<file path="src/rtl/alu_seq_pkg.sv">
// Shared encodings for the ALU sequencer: FSM state codes, operation codes and
// the select/carry-in values driven to the external adder/subtractor.
package alu_seq_pkg;

  // FSM state codes, also shown on the LED display
  localparam logic [2:0] ST_IDLE  = 3'd0;
  localparam logic [2:0] ST_GOT_A = 3'd1;
  localparam logic [2:0] ST_GOT_B = 3'd2;
  localparam logic [2:0] ST_EXEC  = 3'd3;
  localparam logic [2:0] ST_SHOW  = 3'd4;

  // Operation codes as presented on OP
  localparam logic [1:0] OP_ADD     = 2'b00;
  localparam logic [1:0] OP_ADC     = 2'b01;
  localparam logic [1:0] OP_SUB     = 2'b10;
  localparam logic [1:0] OP_ADD_ALT = 2'b11;

  // Datapath mux selects
  localparam logic [1:0] SEL_IDLE = 2'b00;
  localparam logic [1:0] SEL_ADD  = 2'b01;
  localparam logic [1:0] SEL_SUB  = 2'b10;

  // Datapath select for a latched operation
  function automatic logic [1:0] op_sel(input logic [1:0] op);
    logic [1:0] sel;
    case (op)
      OP_ADD, OP_ADC, OP_ADD_ALT: sel = SEL_ADD;
      OP_SUB:                     sel = SEL_SUB;
      default:                    sel = SEL_IDLE;
    endcase
    return sel;
  endfunction

  // Carry-in for a latched operation; only the add-with-carry form sets it
  function automatic logic op_cin(input logic [1:0] op);
    return (op == OP_ADC);
  endfunction

endpackage

</file>
<file path="src/rtl/alu_sequencer.sv">
// Sequencer for a shared external 4-bit adder/subtractor. Collects two operand
// nibbles from switches, fires one datapath cycle, and registers the result.
module alu_sequencer
  import alu_seq_pkg::*;
(
  input  logic       clk_i,
  input  logic       rst_i,
  input  logic [3:0] din_i,
  input  logic       load_i,
  input  logic [1:0] op_i,
  input  logic       chain_i,
  input  logic       clr_i,
  input  logic [3:0] dp_s_i,
  input  logic       dp_cout_i,
  output logic [3:0] dp_a_o,
  output logic [3:0] dp_b_o,
  output logic       dp_cin_o,
  output logic [1:0] dp_sel_o,
  output logic [3:0] result_o,
  output logic       cout_reg_o,
  output logic       done_o,
  output logic       busy_o,
  output logic [2:0] state_o,
  output logic [7:0] ops_cnt_o
);

  logic [2:0] state_q, state_d;
  logic [3:0] a_q, a_d;
  logic [3:0] b_q, b_d;
  logic [1:0] op_q, op_d;
  logic [3:0] result_q, result_d;
  logic       cout_q, cout_d;
  logic       done_q, done_d;
  logic [7:0] ops_cnt_q, ops_cnt_d;

  // Next-state, operand capture and result sampling
  always_comb begin
    state_d   = state_q;
    a_d       = a_q;
    b_d       = b_q;
    op_d      = op_q;
    result_d  = result_q;
    cout_d    = cout_q;
    done_d    = 1'b0;
    ops_cnt_d = ops_cnt_q;

    if (clr_i) begin
      // Abort wins over everything, including an EXEC in flight
      state_d = ST_IDLE;
      a_d     = '0;
      b_d     = '0;
    end else begin
      case (state_q)
        ST_IDLE: begin
          if (load_i) begin
            a_d     = din_i;
            state_d = ST_GOT_A;
          end
        end
        ST_GOT_A: begin
          if (load_i) begin
            b_d     = din_i;
            op_d    = op_i;
            state_d = ST_GOT_B;
          end
        end
        ST_GOT_B: begin
          state_d = ST_EXEC;
        end
        ST_EXEC: begin
          result_d  = dp_s_i;
          cout_d    = dp_cout_i;
          ops_cnt_d = ops_cnt_q + 8'd1;
          done_d    = 1'b1;
          state_d   = ST_SHOW;
        end
        ST_SHOW: begin
          if (load_i) begin
            if (chain_i) begin
              // Previous result becomes A; this nibble is B, skip GOT_A
              a_d     = result_q;
              b_d     = din_i;
              op_d    = op_i;
              state_d = ST_GOT_B;
            end else begin
              a_d     = din_i;
              state_d = ST_GOT_A;
            end
          end
        end
        default: begin
          state_d = ST_IDLE;
        end
      endcase
    end
  end

  // State and datapath registers with asynchronous reset
  always_ff @(posedge clk_i or posedge rst_i) begin
    if (rst_i) begin
      state_q   <= ST_IDLE;
      a_q       <= '0;
      b_q       <= '0;
      op_q      <= OP_ADD;
      result_q  <= '0;
      cout_q    <= 1'b0;
      done_q    <= 1'b0;
      ops_cnt_q <= '0;
    end else begin
      state_q   <= state_d;
      a_q       <= a_d;
      b_q       <= b_d;
      op_q      <= op_d;
      result_q  <= result_d;
      cout_q    <= cout_d;
      done_q    <= done_d;
      ops_cnt_q <= ops_cnt_d;
    end
  end

  // Datapath controls are only live during EXEC
  always_comb begin
    dp_sel_o = SEL_IDLE;
    dp_cin_o = 1'b0;
    if (state_q == ST_EXEC) begin
      dp_sel_o = op_sel(op_q);
      dp_cin_o = op_cin(op_q);
    end
  end

  // Status outputs
  always_comb begin
    busy_o = (state_q == ST_GOT_A) || (state_q == ST_GOT_B) || (state_q == ST_EXEC);
  end

  assign dp_a_o     = a_q;
  assign dp_b_o     = b_q;
  assign result_o   = result_q;
  assign cout_reg_o = cout_q;
  assign done_o     = done_q;
  assign state_o    = state_q;
  assign ops_cnt_o  = ops_cnt_q;

endmodule

</file>
<file path="config.mk">
export PLATFORM = ihp-sg13g2
export DESIGN_NAME = alu_sequencer
export DESIGN_NICKNAME = d
export VERILOG_FILES = /design/src/rtl/alu_seq_pkg.sv /design/src/rtl/alu_sequencer.sv
export SDC_FILE = /design/constraint.sdc
export NUM_CORES = 1
export LEC_CHECK = 0
export BUFFER_PORTS_ARGS = -buffer_cell sg13g2_buf_2
export CORE_UTILIZATION = 40
export CTS_CLUSTER_SIZE = 5
export DETAILED_ROUTE_END_ITERATION = 8
export PLACE_DENSITY = 0.66
export SLEW_MARGIN = 20
export SYNTH_ARGS = -nofsm -noshare
export SYNTH_HDL_FRONTEND = slang
export SYNTH_SLANG_ARGS = --single-unit
</file>
<file path="constraint.sdc">
create_clock -name clk_i -period 1.9 [get_ports clk_i]
set_clock_uncertainty 0.1 [all_clocks]
set_input_delay 0.285 -clock clk_i [delete_from_list [all_inputs] [get_ports clk_i]]
set_output_delay 0.285 -clock clk_i [all_outputs]
set_load 0.005 [all_outputs]
</file>
==> results_dict.tcl, run 1 <==
set metrics [dict create \
    track_usage_pct 5.63 \
    peakVddDrop_mv 1.85 \
    grt_max_degree 9 \
    outcome "complete, no violations" \
    holdWs_ns 0.173 \
    fin_tns_setup_ns 0 \
    avgSynthCellArea_sq_um 19.7 \
    grt_pass1_vias 1043 \
    cts_buffers 5 \
    io_pins 45 \
    cts_root_buf "buf_4" \
    p_seq_share_pct 70.5 \
    slew_headroom_pct 88.0 \
    pwr-share-clk_pct 15.9 \
    p_leak_nw 172 \
    drv_fanout 0 \
    hold_viol 0 \
    post_cts_resized 0 \
    cts_tree "built" \
    ctsLongestPathBuffers 2 \
    clock_latency_ns 0.19 \
    finalMaxSlewViolations 0 \
    swShare_pct 18.8 \
    core_area_sq_um 5340 \
    startpoint_type "flip-flop" \
    start_util_pct 42.0 \
    syn-cell-area_sq_um 2250 \
    place_area_sq_um 2660 \
    layout-drive-gt1-share_pct 31.0 \
    min_period_ns 1.44 \
    drt-pass1-iter-count 4 \
    overflow 0 \
    n_fill_cell 326 \
    grt_pass1_wl_mm 7.26 \
    floorplan.rows 19 \
    ys_ff_latch 27 \
    drt_iter0_drc 53 \
    path_clk_slew_ns 0.05 \
    die_y_microns 110 \
    synth_warnings 1 \
    crit_type "flip-flop to output pin" \
    clock_sinks 27 \
    area_growth_pct 21.8 \
    htreeDepth 2 \
    fin_ws_ns 0.459 \
    maxCapViolations 0 \
    final_cell_mix "44 x buf_2, 27 x dfrbpq_1, 14 x nor3_1" \
    die-area_sq_um 12100 \
    post-route-util_pct 51.2 \
    tightest_slew_ns 0.300 \
    syn_inst 114 \
    route.detailed.drc 0 \
    vias_per_cell 5.97 \
    final_nets 185 \
    cp-end-kind "output pin" \
    fmaxAchievable_mhz 694 \
    drt-total-wl_mm 4.74 \
    hp-class "input pin to flip-flop" \
    dp_hpwl_mm 3.75 \
    cp_max_fo 8 \
    p_int_mw 1.10 \
    power_frac_comb_pct 13.6 \
    antenna_found_initial 0 \
    vias 1003 \
    p_switching_mw 0.254 \
    ys_types 24 \
    seq_area_frac_synth_pct 58.9 \
    ant_nets 0 \
    cts_hold_buf 0 \
    rsz0062_at_grt "false" \
    globalplace.congestion 0.517 \
    crit_arrival_ns 1.06 \
    wire_per_inst_microns 28.2 \
    n_tap_cell 0 \
    cellPowerDensity_nw_per_um2 495 \
    final_common_cell "buf_2" \
    dieWidth_microns 110 \
    syn-num-nets 130 \
    worst_ep_required_time_ns 1.51 \
    pre_cts_slack_ns 0.563 \
    fin_crit_sh_pct 75.8 \
    setup_viol 0 \
    io_buffers 44 \
    post-route-cell-area_sq_um 2740 \
    cts_setup_buffers 0 \
    n_antenna_cell 0 \
]
critical path, stage by stage (launching register included):
cell and delay [ns]:
dfrbpq_1 0.26, nand3b_1 0.30, nor3_1 0.17, buf_2 0.13
state kept, by name, indices dropped and copies added, names as in the netlist:
name and flops:
dp_a_o 4, state_o 3, dp_b_o 4, cout_reg_o 1, done_o 1, op_q 2, ops_cnt_o 8, result_o 4
power by group through the flow:
stage | clock (mW) | sequential (mW) | combinational, mW
2_1_floorplan | 0 | 0.951 | 0.0857
3_3_place_gp | 0 | 0.960 | 0.181
3_5_place_dp | 0 | 0.965 | 0.188
4_1_cts | 0.222 | 0.957 | 0.189
5_1_grt | 0.244 | 0.965 | 0.204
6_report | 0.215 | 0.955 | 0.185
routing by layer:
layer	wire, microns	share of wire [%]	up-vias	GRT usage [%]
Metal1	-	-	522	-
Metal4	141	3.0	2	0.240
Metal2	2480	52	454	15.1
Metal5	6	0.13	-	0
Metal3	2110	45	25	8.17
cells in the mapped netlist:
cell type	n	area share, %
nand2b_1	6	2.4
o21ai_1	2	0.81
nor3_1	14	5.7
buf_8	1	1.1
or2_1	2	0.81
or3_2	1	0.65
nor2_2	1	0.48
nor3_2	1	0.73
mux2_1	8	6.5
buf_1	1	0.32
xor2_1	3	1.9
xnor2_1	5	3.2
nand4_1	3	1.5
nand3b_1	2	1.1
a21oi_1	4	1.6
and3_1	1	0.57
a21o_1	5	2.8
nor2b_1	2	0.81
inv_1	9	2.2
nand3_1	2	0.81
nor4_1	4	1.9
dfrbpq_1	27	59
nand2_1	2	0.65
nor2_1	8	2.6
logic make-up (layout without fill, tap and decap cells):
logic type                after synthesis  in the layout  synth area share [%]
muxes                                   8              8                  6.46
buffers and inverters                  11             65                  3.55
xor gates and xnor gates                8              8                  5.17
DFF                                    27             27                  58.9
AOI/OAI and AO/OA                      11             11                  5.25
and+or+nand+nor                        49             49                  20.7
final timing paths:
kind	from	depth (start not counted)	slack, ns	to
max	state_o[1]	3	0.46	dp_cin_o
min	clr_i	2	0.17	state_o[0]
max reg2reg	state_o[1]	5	0.55	ops_cnt_o[1]
min reg2reg	ops_cnt_o[7]	1	0.18	ops_cnt_o[7]
max in group asynchronous	rst_i	3	1.09	op_q[0]
min in group asynchronous	rst_i	2	0.33	ops_cnt_o[3]
per-stage QoR:
step                      cells  total power, mW
after global routing        168             1.41
after floorplan             114             1.04
after global placement      162             1.14
final                       168             1.35
after CTS                   168             1.37
after detailed placement    162             1.15
cell type report:
type	count	area (sq um)	share of cell area (%)
clock inverter	1	5.44	0.199
sequential	27	1320	48.3
clock buffer	5	72.6	2.65
inverter	9	49.0	1.79
timing repair buffer	50	443	16.2
multi-input combinational	76	844	30.8
(Power assumes the default switching activity.)
==> run 2, diff against run 1 <==
Settings changed: PLACE_DENSITY 0.66 to 0.69.
Clock period 1.9 ns to 1.2 ns, I/O delays scaled along.
==> run 2 against run 1 <==
Wire length fell by 7.9%. Final cell count is 4.8% higher. Via count fell by 1.9%. Largest power group unchanged. Clock-buffer cell count unchanged. Non-clock buffer count up 8. Worst setup slack worse by 0.41 ns.
==> results_dict.tcl, run 2 (same netlist as run 1, synthesis figures left out) <==
set metrics [dict create \
    rr_startpoint "state_o[2]" \
    fmaxAchievable_mhz 868 \
    rsz0062_at_grt "false" \
    hold_viol 0 \
    vias_per_cell 5.59 \
    crit_arrival_ns 1.13 \
    p_int_mw 1.75 \
    layout-drive-gt1-share_pct 32.4 \
    start_util_pct 42.0 \
    swShare_pct 18.3 \
    track_usage_pct 5.21 \
    cts_hold_buf 0 \
    clock_sinks 27 \
    p_leak_nw 171 \
    drt_iter0_drc 60 \
    crit_type "flip-flop to flip-flop" \
    wire_per_inst_microns 24.8 \
    die-area_sq_um 12100 \
    final_cell_mix "46 x buf_2, 26 x dfrbpq_1, 12 x nor3_1, 12 x buf_1, 10 x inv_1" \
    ff_latch_area_sq_um 1320 \
    min_period_ns 1.15 \
    largest_reg_flops 8 \
    core_area_sq_um 5340 \
    holdPathStages 2 \
    maxCapViolations 0 \
    route.detailed.drc 0 \
    drt-total-wl_mm 4.36 \
    dp_hpwl_mm 3.53 \
    tightest_slew_ns 0.208 \
    finalMaxSlewViolations 0 \
    r2r_slack_ns 0.05 \
    dieWidth_microns 110 \
    globalplace.congestion 0.505 \
    cp_max_fo 8 \
    outcome "complete, no violations" \
    cp-end-kind "flip-flop" \
    min_to "op_q[1]" \
    io_pins 45 \
    cts_root_buf "buf_4" \
    cellPowerDensity_nw_per_um2 759 \
    overflow 0 \
    floorplan.rows 19 \
    htreeDepth 2 \
    power_mw 2.14 \
    setup_viol 0 \
    vias 984 \
    n_tap_cell 0 \
    multi_input_area_sq_um 858 \
    hp-start "op_i[1]" \
    hp-class "input pin to flip-flop" \
    reg2reg_depth 5 \
    ctsLongestPathBuffers 2 \
    n_antenna_cell 0 \
    path_clk_slew_ns 0.05 \
    final_nets 193 \
    antenna_found_initial 0 \
    drt-pass1-iter-count 4 \
    slew_headroom_pct 91.7 \
    grt_pass1_vias 1092 \
    p_switching_mw 0.390 \
    regToRegEndpoint "ops_cnt_o[7]" \
    grt_max_degree 9 \
    io_buffers 44 \
    grt_pass1_wl_mm 6.74 \
    cts_tree "built" \
    power_frac_comb_pct 13.8 \
    clock_latency_ns 0.19 \
    startpoint_type "flip-flop" \
    worst_ep_required_time_ns 1.18 \
    ant_nets 0 \
    fin_crit_sh_pct 96.0 \
    cts_buffers 5 \
    p_seq_share_pct 70.6 \
    peakVddDrop_mv 3.95 \
    fin_tns_setup_ns 0 \
    die_y_microns 110 \
    drv_fanout 0 \
    final_common_cell "buf_2" \
    n_fill_cell 308 \
    pwr-share-clk_pct 15.6 \
    area_growth_pct 25.3 \
]
## run 2: layout make-up
cell class,count,area share [%]
Inverter,9,1.74
Clock buffer,5,2.58
Sequential cell,27,47.1
Multi-Input combinational cell,76,30.5
Clock inverter,1,0.193
Timing Repair Buffer,58,17.9
## run 2: per-layer routing
metal | global-route usage [%] | up-vias | routed length, microns
Metal2 | 12.5 | 435 | 2270
Metal1 | - | 539 | -
Metal3 | 8.79 | 10 | 2060
Metal4 | 0 | 0 | 39
Metal5 | 0 | - | 0
## run 2: worst max-delay path by stage
stage | cells after the start | end | from | slack [ns]
floorplan | 4 | ops_cnt_o[7] | state_o[0] | 0.09
global placement | 5 | op_q[1] | load_i | 0.09
detailed placement | 5 | ops_cnt_o[1] | state_o[2] | 0.07
CTS | 4 | dp_sel_o[1] | state_o[2] | 0.02
global route | 6 | ops_cnt_o[1] | state_o[2] | 0.0003
finish | 5 | ops_cnt_o[7] | state_o[2] | 0.05
## run 2: timing repair
| item | CTS | global route |
|---|---|---|
| resized for setup | 1 | 3 |
| setup endpoints to repair | 3 | 3 |
| setup buffers | 1 | 2 |
## run 2: metrics by stage
step	std cells	util, %	setup slack (ns)	hold WS [ns]	area (sq um)
2_1_floorplan	114	-	0.0907	0.168	2250
3_3_place_gp	167	50.5	0.0921	0.176	2700
3_5_place_dp	167	50.5	0.0684	0.178	2700
4_1_cts	174	52.1	0.0182	0.0657	2780
5_1_grt	176	52.7	0.000277	0.0573	2810
6_report	176	52.7	0.0476	0.0705	2810
## run 2: power by group through the flow
stage / clock (mW) / sequential, mW / combinational (mW)
global route: 0.375 / 1.53 / 0.329
CTS: 0.344 / 1.51 / 0.297
global placement: 0 / 1.52 / 0.291
detailed placement: 0 / 1.52 / 0.299
finish: 0.333 / 1.51 / 0.295
floorplan: 0 / 1.51 / 0.136
## run 2: critical path, cell delays in order (launching register included)
cell and delay [ns]:
dfrbpq_2 0.22, nand3b_1 0.15, buf_1 0.13, nor3_2 0.16, nand4_1 0.16, xnor2_1 0.12
==> run 3, diff against run 2 <==
Settings changed: CORE_ASPECT_RATIO from default to 0.9, RECOVER_POWER from default to 25.
==> run 3 against run 2 <==
Clock power grew 3%. Cell area rose by 0.39%. Critical path depth fell by 1. Sequential share of layout area is 0.053 points lower.
==> results_dict.tcl, run 3 (same netlist as run 1, synthesis figures left out) <==
set metrics [dict create \
    crit_chain "nand3b_1 -> buf_2 -> nor3_2 -> buf_2" \
    multi_input_area_sq_um 858 \
    track_usage_pct 5.40 \
    n_antenna_cell 0 \
    pre_cts_slack_ns 0.0243 \
    maxCapViolations 0 \
    fin_crit_sh_pct 93.0 \
    crit_top_cell "buf_2" \
    tightest_slew_ns 0.198 \
    grt_pass1_vias 1085 \
    cp-end-kind "output pin" \
    dr_wl_metal4_microns 8 \
    cellPowerDensity_nw_per_um2 759 \
    dieWidth_microns 114 \
    fin_tns_setup_ns 0 \
    placed_cells 166 \
    final_cell_mix "46 x buf_2, 24 x dfrbpq_1, 13 x buf_1" \
    r2r_slack_ns 0.09 \
    slowest_delay_ns 0.21 \
    slew_headroom_pct 92.1 \
    cts_buffers 5 \
    start_util_pct 41.9 \
    crit_type "flip-flop to output pin" \
    hold_viol 0 \
    route.detailed.drc 0 \
    fin_ws_ns 0.0835 \
    n_fill_cell 314 \
    clock_sinks 27 \
    worst_ep_required_time_ns 0.92 \
    crit_arrival_ns 0.84 \
    wl_metal3_mm 1.85 \
    dp_hpwl_mm 3.59 \
    final_cells 177 \
    reg2reg_depth 5 \
    min_to "state_o[2]" \
    drt-total-wl_mm 4.39 \
    antenna_found_initial 0 \
    grt_max_degree 9 \
    grt_pass1_wl_mm 6.98 \
    area_growth_pct 25.8 \
    rsz0062_at_grt "false" \
    outcome "complete, no violations" \
    core_area_sq_um 5360 \
    io_buffers 44 \
    wire_per_inst_microns 24.8 \
    ctsLongestPathBuffers 2 \
    cts_tree "built" \
    final_nets 194 \
    largest_reg_flops 8 \
    peakVddDrop_mv 7.98 \
    io_pins 45 \
    ant_nets 0 \
    min_period_ns 1.12 \
    final_common_cell "buf_2" \
    cp-startpoint "state_o[2]" \
    cts_hold_buf 0 \
    clock_latency_ns 0.19 \
    htreeDepth 2 \
    finalMaxSlewViolations 0 \
    post-route-util_pct 52.7 \
    power_mw 2.14 \
    hp-start "clr_i" \
    globalplace.congestion 0.504 \
    cts_root_buf "buf_4" \
    drt-pass1-iter-count 4 \
    cp_max_fo 6 \
    vias_per_cell 5.54 \
    ff_latch_area_sq_um 1330 \
    rr_startpoint "state_o[2]" \
    drv_fanout 0 \
    die_y_microns 106 \
    drt_iter0_drc 43 \
    p_leak_nw 171 \
    hp-class "input pin to flip-flop" \
    vias 980 \
    n_tap_cell 0 \
    path_clk_slew_ns 0.05 \
    overflow 0 \
    setup_viol 0 \
    layout-drive-gt1-share_pct 33.3 \
    die-area_sq_um 12100 \
    startpoint_type "flip-flop" \
    wl_metal2_mm 2.53 \
    holdPathStages 2 \
    floorplan.rows 18 \
    fmaxAchievable_mhz 896 \
    cpMaxStageDelayCell "dfrbpq_2" \
    regToRegEndpoint "cout_reg_o" \
]
[run 3: changes by cell type in the layout (fill, tap and decap cells not counted), sizes merged]
| cell | change |
|---|---|
| buf | +1 |
[run 3: metal layers]
layer / vias to the layer above / part of all wire, % / global-route usage, %
Metal5: - / 0 / 0
Metal4: 0 / 0.18 / 0
Metal3: 6 / 42 / 8.32
Metal2: 435 / 58 / 13.9
Metal1: 539 / - / -
[run 3: how the worst max path moves through the flow]
| stage | cells past startpoint | slack [ns] | to |
|---|---|---|---|
| after detailed placement | 4 | 0.02 | result_o[1] |
| after global placement | 4 | 0.08 | result_o[0] |
| after global routing | 5 | 0.004 | result_o[3] |
| after floorplan | 4 | 0.09 | ops_cnt_o[7] |
| final | 4 | 0.08 | dp_sel_o[1] |
| after CTS | 4 | 0.009 | dp_sel_o[1] |
[run 3: area by class of cell]
| cell class | count | share of cell area (%) |
|---|---|---|
| Sequential cell | 27 | 47.0 |
| Timing Repair Buffer | 59 | 18.1 |
| Clock buffer | 5 | 2.57 |
| Inverter | 9 | 1.73 |
| Multi-Input combinational cell | 76 | 30.4 |
| Clock inverter | 1 | 0.193 |
[run 3: per-stage QoR]
step	instance area [sq um]	hold slack, ns
floorplan	2250	0.168
global placement	2690	0.176
detailed placement	2690	0.183
CTS	2780	0.0659
global route	2830	0.0604
finish	2830	0.0693
[run 3: repair_timing]
item,4_1_cts,5_1_grt
gates resized for setup,1,5
pin swaps,0,2
setup endpoints to repair,3,11
setup buffers,1,4
[run 3: worst max-delay path: cells and delay by family (launching register included)]
kind,cells,cell delay (ns)
buffers and inverters,2,0.22
DFF,1,0.21
and+or+nand+nor,2,0.22
[run 3: report_power, final]
part,total [mW],internal [mW],switching [mW]
Clock,0.344,0.157,0.187
Combinational,0.293,0.171,0.122
Sequential,1.51,1.42,0.0880
